**src/rtl/wb_port_arbiter_if.sv**
```systemverilog
// Requester-side and writeback-side signals of the writeback port arbiter.
// master = functional-unit side, slave = arbiter.
interface wb_port_arbiter_if #(
  parameter int NR_REQ   = 4,
  parameter int NR_PORTS = 2,
  parameter int W        = 128
);
  localparam int SRC_W = $clog2(NR_REQ);

  logic [NR_REQ-1:0]                req_valid_i;
  logic [NR_REQ-1:0][W-1:0]         req_data_i;
  logic [NR_REQ-1:0]                req_ready_o;
  logic [NR_PORTS-1:0]              wb_valid_o;
  logic [NR_PORTS-1:0][W-1:0]       wb_data_o;
  logic [NR_PORTS-1:0][SRC_W-1:0]   wb_src_o;

  modport master (
    output req_valid_i, req_data_i,
    input  req_ready_o, wb_valid_o, wb_data_o, wb_src_o
  );

  modport slave (
    input  req_valid_i, req_data_i,
    output req_ready_o, wb_valid_o, wb_data_o, wb_src_o
  );
endinterface

```
**src/rtl/wb_port_arbiter.sv**
```systemverilog
// Round-robin arbiter granting up to NR_PORTS of NR_REQ FU results per cycle onto
// registered writeback ports, with a saturating port-contention cycle counter.
module wb_port_arbiter #(
  parameter int NR_REQ   = 4,
  parameter int NR_PORTS = 2,
  parameter int W        = 128,
  parameter int CNT_W    = 32
) (
  input  logic                clk,
  input  logic                rstn,
  input  logic                flush_i,
  wb_port_arbiter_if.slave    bus,
  output logic [CNT_W-1:0]    stall_cnt_o
);
  localparam int SRC_W = $clog2(NR_REQ);

  logic [SRC_W-1:0]                 ptr_q, ptr_d;
  logic [2*NR_REQ-1:0]              valid_dup;
  logic [NR_REQ-1:0]                valid_rot;
  logic [NR_REQ-1:0]                grant_rot;
  logic [2*NR_REQ-1:0]              grant_dup;
  logic [NR_REQ-1:0]                grant;
  logic [NR_PORTS-1:0]              port_hit;
  logic [NR_PORTS-1:0][SRC_W-1:0]   port_src;
  logic                             contention;
  int                               n_grant;
  int                               scan_idx;

  logic [NR_PORTS-1:0]              wb_valid_q;
  logic [NR_PORTS-1:0][W-1:0]       wb_data_q;
  logic [NR_PORTS-1:0][SRC_W-1:0]   wb_src_q;
  logic [CNT_W-1:0]                 stall_q;

  // Rotate valids so bit k is requester (ptr+k) mod NR_REQ; scan with constant indices.
  always_comb begin
    valid_dup = {bus.req_valid_i, bus.req_valid_i} >> ptr_q;
    valid_rot = valid_dup[NR_REQ-1:0];
    grant_rot = '0;
    port_hit  = '0;
    port_src  = '0;
    ptr_d     = ptr_q;
    n_grant   = 0;
    scan_idx  = 0;
    for (int k = 0; k < NR_REQ; k++) begin
      scan_idx = int'(ptr_q) + k;
      if (scan_idx >= NR_REQ) scan_idx = scan_idx - NR_REQ;
      if (!flush_i && valid_rot[k] && n_grant < NR_PORTS) begin
        grant_rot[k] = 1'b1;
        for (int p = 0; p < NR_PORTS; p++) begin
          if (p == n_grant) begin
            port_hit[p] = 1'b1;
            port_src[p] = SRC_W'(scan_idx);
          end
        end
        n_grant = n_grant + 1;
        ptr_d   = (scan_idx + 1 >= NR_REQ) ? '0 : SRC_W'(scan_idx + 1);
      end
    end
  end

  always_comb begin
    grant_dup  = {{NR_REQ{1'b0}}, grant_rot} << ptr_q;
    grant      = grant_dup[NR_REQ-1:0] | grant_dup[2*NR_REQ-1:NR_REQ];
    contention = !flush_i && ((bus.req_valid_i & ~grant) != '0);
  end

  always_ff @(posedge clk) begin
    if (!rstn) begin
      wb_valid_q <= '0;
      wb_data_q  <= '0;
      wb_src_q   <= '0;
      ptr_q      <= '0;
      stall_q    <= '0;
    end else begin
      wb_valid_q <= port_hit;
      for (int p = 0; p < NR_PORTS; p++) begin
        if (port_hit[p]) begin
          wb_data_q[p] <= bus.req_data_i[port_src[p]];
          wb_src_q[p]  <= port_src[p];
        end
      end
      ptr_q <= ptr_d;
      if (contention && !(&stall_q)) stall_q <= stall_q + 1'b1;
    end
  end

  assign bus.req_ready_o = grant;
  assign bus.wb_valid_o  = wb_valid_q;
  assign bus.wb_data_o   = wb_data_q;
  assign bus.wb_src_o    = wb_src_q;
  assign stall_cnt_o     = stall_q;
endmodule

```
**src/flat_wrapper.sv**
```systemverilog
// flat-port wrapper written by rule: the top's interface ports become plain ports
module wb_port_arbiter_flat 
#(
  parameter int NR_REQ   = 4,
  parameter int NR_PORTS = 2,
  parameter int W        = 128,
  parameter int CNT_W    = 32
)
  (clk, rstn, flush_i, stall_cnt_o, bus_req_valid_i, bus_req_data_i, bus_req_ready_o, bus_wb_valid_o, bus_wb_data_o, bus_wb_src_o);
  wb_port_arbiter_if #(.NR_REQ(NR_REQ), .NR_PORTS(NR_PORTS), .W(W)) bus_i ();
  input  logic clk;
  input  logic rstn;
  input  logic flush_i;
  output logic [CNT_W-1:0] stall_cnt_o;
  input wire logic [$bits(bus_i.req_valid_i)-1:0] bus_req_valid_i;
  input wire logic [$bits(bus_i.req_data_i)-1:0] bus_req_data_i;
  output wire logic [$bits(bus_i.req_ready_o)-1:0] bus_req_ready_o;
  output wire logic [$bits(bus_i.wb_valid_o)-1:0] bus_wb_valid_o;
  output wire logic [$bits(bus_i.wb_data_o)-1:0] bus_wb_data_o;
  output wire logic [$bits(bus_i.wb_src_o)-1:0] bus_wb_src_o;
  assign bus_i.req_valid_i = bus_req_valid_i;
  assign bus_i.req_data_i = bus_req_data_i;
  assign bus_req_ready_o = bus_i.req_ready_o;
  assign bus_wb_valid_o = bus_i.wb_valid_o;
  assign bus_wb_data_o = bus_i.wb_data_o;
  assign bus_wb_src_o = bus_i.wb_src_o;
  wb_port_arbiter #(.NR_REQ(NR_REQ), .NR_PORTS(NR_PORTS), .W(W), .CNT_W(CNT_W)) u_core (.clk(clk), .rstn(rstn), .flush_i(flush_i), .bus(bus_i), .stall_cnt_o(stall_cnt_o));
endmodule
```
**config.mk**
```make
export PLATFORM = asap7
export DESIGN_NAME = wb_port_arbiter_flat
export DESIGN_NICKNAME = d
export VERILOG_FILES = /design/src/rtl/wb_port_arbiter_if.sv /design/src/rtl/wb_port_arbiter.sv /design/src/flat_wrapper.sv
export SDC_FILE = /design/constraint.sdc
export NUM_CORES = 1
export LEC_CHECK = 0
export ABC_AREA = 1
export ABC_CLOCK_PERIOD_IN_PS = 366
export BUFFER_PORTS_ARGS = -buffer_cell BUFx3_ASAP7_75t_R
export CORE_UTILIZATION = 49
export CORNER = TC
export CTS_CLUSTER_DIAMETER = 15
export DETAILED_ROUTE_END_ITERATION = 8
export PLACE_DENSITY_LB_ADDON = 0.25
export SETUP_SLACK_MARGIN = 10.0
export SYNTH_ARGS = -nofsm -noshare
export SYNTH_HDL_FRONTEND = slang
export SYNTH_SLANG_ARGS = --single-unit
```
**constraint.sdc**
```tcl
# times in ps, capacitances in fF
create_clock -name clk -period 366 [get_ports clk]
set_input_delay 36.6 -clock clk [delete_from_list [all_inputs] [get_ports clk]]
set_output_delay 36.6 -clock clk [all_outputs]
set_load 5 [all_outputs]
```
==> metrics.md <==
| Metric | Value |
|---|---|
| Status | `finished with violations` |
| Failing checks | `negative setup slack` |
| Worst setup margin | `-70.0 ps` |
| Synth unique cells | `32` |
| Cell area after technology mapping | `between 300 and 400 µm²` |
| Comb power frac | `77.4%` |
| Synth area leader | `DFFHQNx1` |
| # IOs | `817` |
| DRC viols | `0` |
| WL M2 | `4280 µm` |
| Post-DP HPWL | `9430 µm` |
| RSZ-0062 raised after global routing | `true` |
| Maxcap violations | `0` |
| Sequential fraction of design power | `between 10% and 20%` |
| Cell Rows | `between 100 and 150` |
| Final setup skew | `5.64 ps` |
| Worst Path Max Fanout | `8` |
| Ranking of synthesized cells by area | `DFFHQNx1, AOI21x1, AO21x1` |
| Most instantiated library cell after synthesis | `INVx1` |
| M3 wire length | `7140 µm` |
| Vias | `40900` |
| Seq/Total Area, Yosys | `23.5%` |
| GRT overflow | `0` |
| Top cell type's share of synthesized area | `23.5%` |
| Max Clk Rate | `2.29 GHz` |
| Clock root buffer master | `BUFx8` |
| Multi-input logic area | `around 240 µm²` |
| Pin count of the biggest net entering global routing | `78` |
| Clock sinks | `296` |
| CTS tree | `done` |
| Crit path time final | `436 ps` |
| Final hold vios | `0` |
| Dominant synthesized flop cell | `DFFHQNx1` |
| Fin nets | `5806` |
| WP data arrival | `518 ps` |
| First-pass GRT wire length | `21400 µm` |
| Register Area | `86.3 µm²` |
| Worst reg2reg path startpoint | `u_core.ptr_q[0]$_SDFFE_PN0P_` |
| Power Density | `21500 nW/µm²` |
| Post-layout power | `12100 µW` |
| Critical Path Sink | `u_core.bus.wb_data_o[65]$_SDFFE_PN0P_` |
| Final WL | `between 10000 and 15000 µm` |
| Antenna viol nets, final | `0` |
| DR WL M4 | `2520 µm` |
| Vias in the first global route | `37500` |
| DIE WIDTH | `29.4 µm` |
| Ant. Diodes | `0` |
| R2R depth | `17` |
| Layout fillers | `roughly 3200` |
| CP Launch Type | `register` |
| CP endpoint kind | `register` |
| Worst Tran Pin Value | `225 ps` |
| Worst VDD drop | `11.9 mV` |
| Reg2Reg Setup Slack | `-70 ps` |
| DRT Pass-1 Iters | `4` |
| Int Pwr | `6430 µW` |
| Net Switching | `5640 µW` |
| Setup_tns | `-15262 ps` |
| Crit Path Class | `reg2reg` |
| Mean Syn Cell Area | `0.104 µm²` |
| RR Endpoint | `u_core.bus.wb_data_o[65]$_SDFFE_PN0P_` |
| Fin crit share | `119%` |
| Slew HR | `29.8%` |
| FFs w/ async S/R, synth | `0%` |
| Worst EP required | `approximately 450 ps` |
| Clock Latency Late Sink | `90 ps` |
| Clk pwr share | `7.1%` |
| Starting Density | `49.3%` |
| Port-buffer cells | `816` |
| H-tree depth | `1` |
| Area Overhead vs Synth | `53.2%` |
| Mapped Nets | `between 4000 and 5000` |
| Die H | `29.4 µm` |
| TritonCTS buffer count | `19` |
| Clk slew on worst S/H paths | `19 ps` |
| Inst Count DP | `~4600` |
| Fraction of layout cells with a size suffix above 1 | `a little under half` |
| Die ar. | `~860 µm²` |
| Non-filler cells, final | `5551` |
| Yosys reg bits | `296` |
| Syn Inst Count | `3542` |
| Final GP Congestion | `0.610` |
| Place WS | `-41.9 ps` |
| Gr usage total | `19.7%` |
| Final setup violating endpoints | `298` |
| Longest Clk Path Bufs | `3` |
| Beginning of the critical path | `u_core.ptr_q[0]$_SDFFE_PN0P_` |
| Worst min path class | `in2reg` |
| Core area | `745 µm²` |
| Initial DRC count | `~600` |
| Slowest CP cell | `DFFHQNx1` |
| CP most frequent cell | `BUFx6f` |
| Synth top cells by count | `INVx1, AOI21x1, AO21x1` |
| Leak | `0.572 µW` |
| Sw Ratio | `46.7%` |
| Largest stage delay on the critical path | `62 ps` |
| Max-slew violation count | `0` |
| Crit path cell chain | `BUFx6f > AND2x4 > OAI21x1 > AOI21x1 > BUFx3 > NOR2x2 > NAND2x1 > OR3x1 > NAND2x2 > BUFx6f > BUFx6f > BUFx12f > BUFx16f > NOR2x1 > AO21x1 > NAND2x1 > OAI21x1` |
| Synth warnings | `1` |
| Vias per cell | `7.37` |
| WL/cell | `2.68 µm` |
sequential cells by signal, summed over array words and instances, names as in the netlist:
name                   count
u_core.bus.wb_valid_o      2
u_core.bus.wb_data_o     256
u_core.ptr_q               2
u_core.stall_cnt_o        32
u_core.bus.wb_src_o        4
worst min-delay path by stage:
stage / start / to / slack, ps / cells after the start
2_1_floorplan: u_core.stall_cnt_o[31]$_SDFFE_PN0P_ / u_core.stall_cnt_o[31]$_SDFFE_PN0P_ / 58 / 1
6_report: bus_req_data_i[312] / u_core.bus.wb_data_o[184]$_SDFFE_PN0P_ / 4 / 5
4_1_cts: bus_req_data_i[498] / u_core.bus.wb_data_o[114]$_SDFFE_PN0P_ / 0.01 / 5
5_1_grt: bus_req_data_i[171] / u_core.bus.wb_data_o[43]$_SDFFE_PN0P_ / 0.2 / 5
3_3_place_gp: u_core.stall_cnt_o[31]$_SDFFE_PN0P_ / u_core.stall_cnt_o[31]$_SDFFE_PN0P_ / 60 / 1
3_5_place_dp: u_core.stall_cnt_o[31]$_SDFFE_PN0P_ / u_core.stall_cnt_o[31]$_SDFFE_PN0P_ / 61 / 1
worst max-delay path, delay by kind of cell, from the launching register on:
kind	cells	cell delay (ps)
and+or+nand+nor	7	146
DFF	1	62
AOI/OAI and AO/OA	4	68
buffers and inverters	6	142
per-stage QoR:
stage,hold slack (ps),cell area (µm²),util [%]
floorplan,58.3,371,-
global placement,60.3,457,61.3
detailed placement,61.0,457,61.3
CTS,0.0113,554,74.4
global route,0.160,563,75.5
finish,3.61,563,75.5
final cells by class:
type / count / area share [%]
repair inverters: 2 / 0.0518
well taps: 253 / 1.31
repair buffers: 1999 / 34.8
inverters: 620 / 4.91
clock inverters: 5 / 0.124
flip-flops and latches: 296 / 15.3
multi-input cells: 2349 / 42.1
clock buffers: 27 / 1.39
metal layers:
metal  vias up  track usage [%]  part of all wire, %
M7           -            0.110                0.047
M2       21100             41.2                   29
M5          10             6.68                  6.3
M1       14700                -                    -
M3        4217             40.4                   48
M4         810             7.64                   17
M6           2           0.0286                0.034
power groups by stage:
| stage | combinational [µW] | clock, µW | sequential, µW |
|---|---|---|---|
| detailed placement | 7360 | 0 | 1900 |
| CTS | 8930 | 849 | 1860 |
| global route | 9600 | 878 | 1880 |
| floorplan | 5630 | 0 | 1870 |
| finish | 9340 | 857 | 1870 |
| global placement | 7320 | 0 | 1890 |
timing repair:
| action | in CTS | in global routing |
|---|---|---|
| hold buffers | 773 | 10 |
| cloned | 80 | 11 |
| resized for setup | 334 | 93 |
| hold endpoints to repair | 265 | 5 |
| setup buffers | 42 | 17 |
| endpoints found under the setup margin | 298 | 298 |
| pin swaps | 82 | 44 |
cell families (layout without fill, tap and decap cells):
family | Yosys count | in the layout | synth area share (%)
AO/OA/AOI/OAI | 1435 | 1435 | 40.6
buffers and inverters | 897 | 2653 | 13.4
XOR/XNOR | 28 | 28 | 1.22
AND/OR/NAND/NOR | 886 | 886 | 21.3
flip-flops | 296 | 296 | 23.5
cells in the final DEF, fill, tap and decap left out, types with 4 or more instances in the layout:
cell type / count
INVx5: 4
BUFx2: 784
AND2x2: 98
DFFHQNx1: 296
BUFx4f: 17
AND3x1: 52
OR2x2: 21
BUFx16f: 25
NOR2x2: 33
NOR2x1: 215
NAND2x1: 400
BUFx12f: 117
AND2x4: 4
BUFx24: 10
XOR2x2: 27
BUFx6f: 107
BUFx3: 953
OA21x2: 132
BUFx10: 6
NAND2x2: 49
BUFx8: 4
AO21x1: 563
OAI21x1: 137
AOI21x1: 600
INVx1: 611
(Power assumes the default switching activity.)
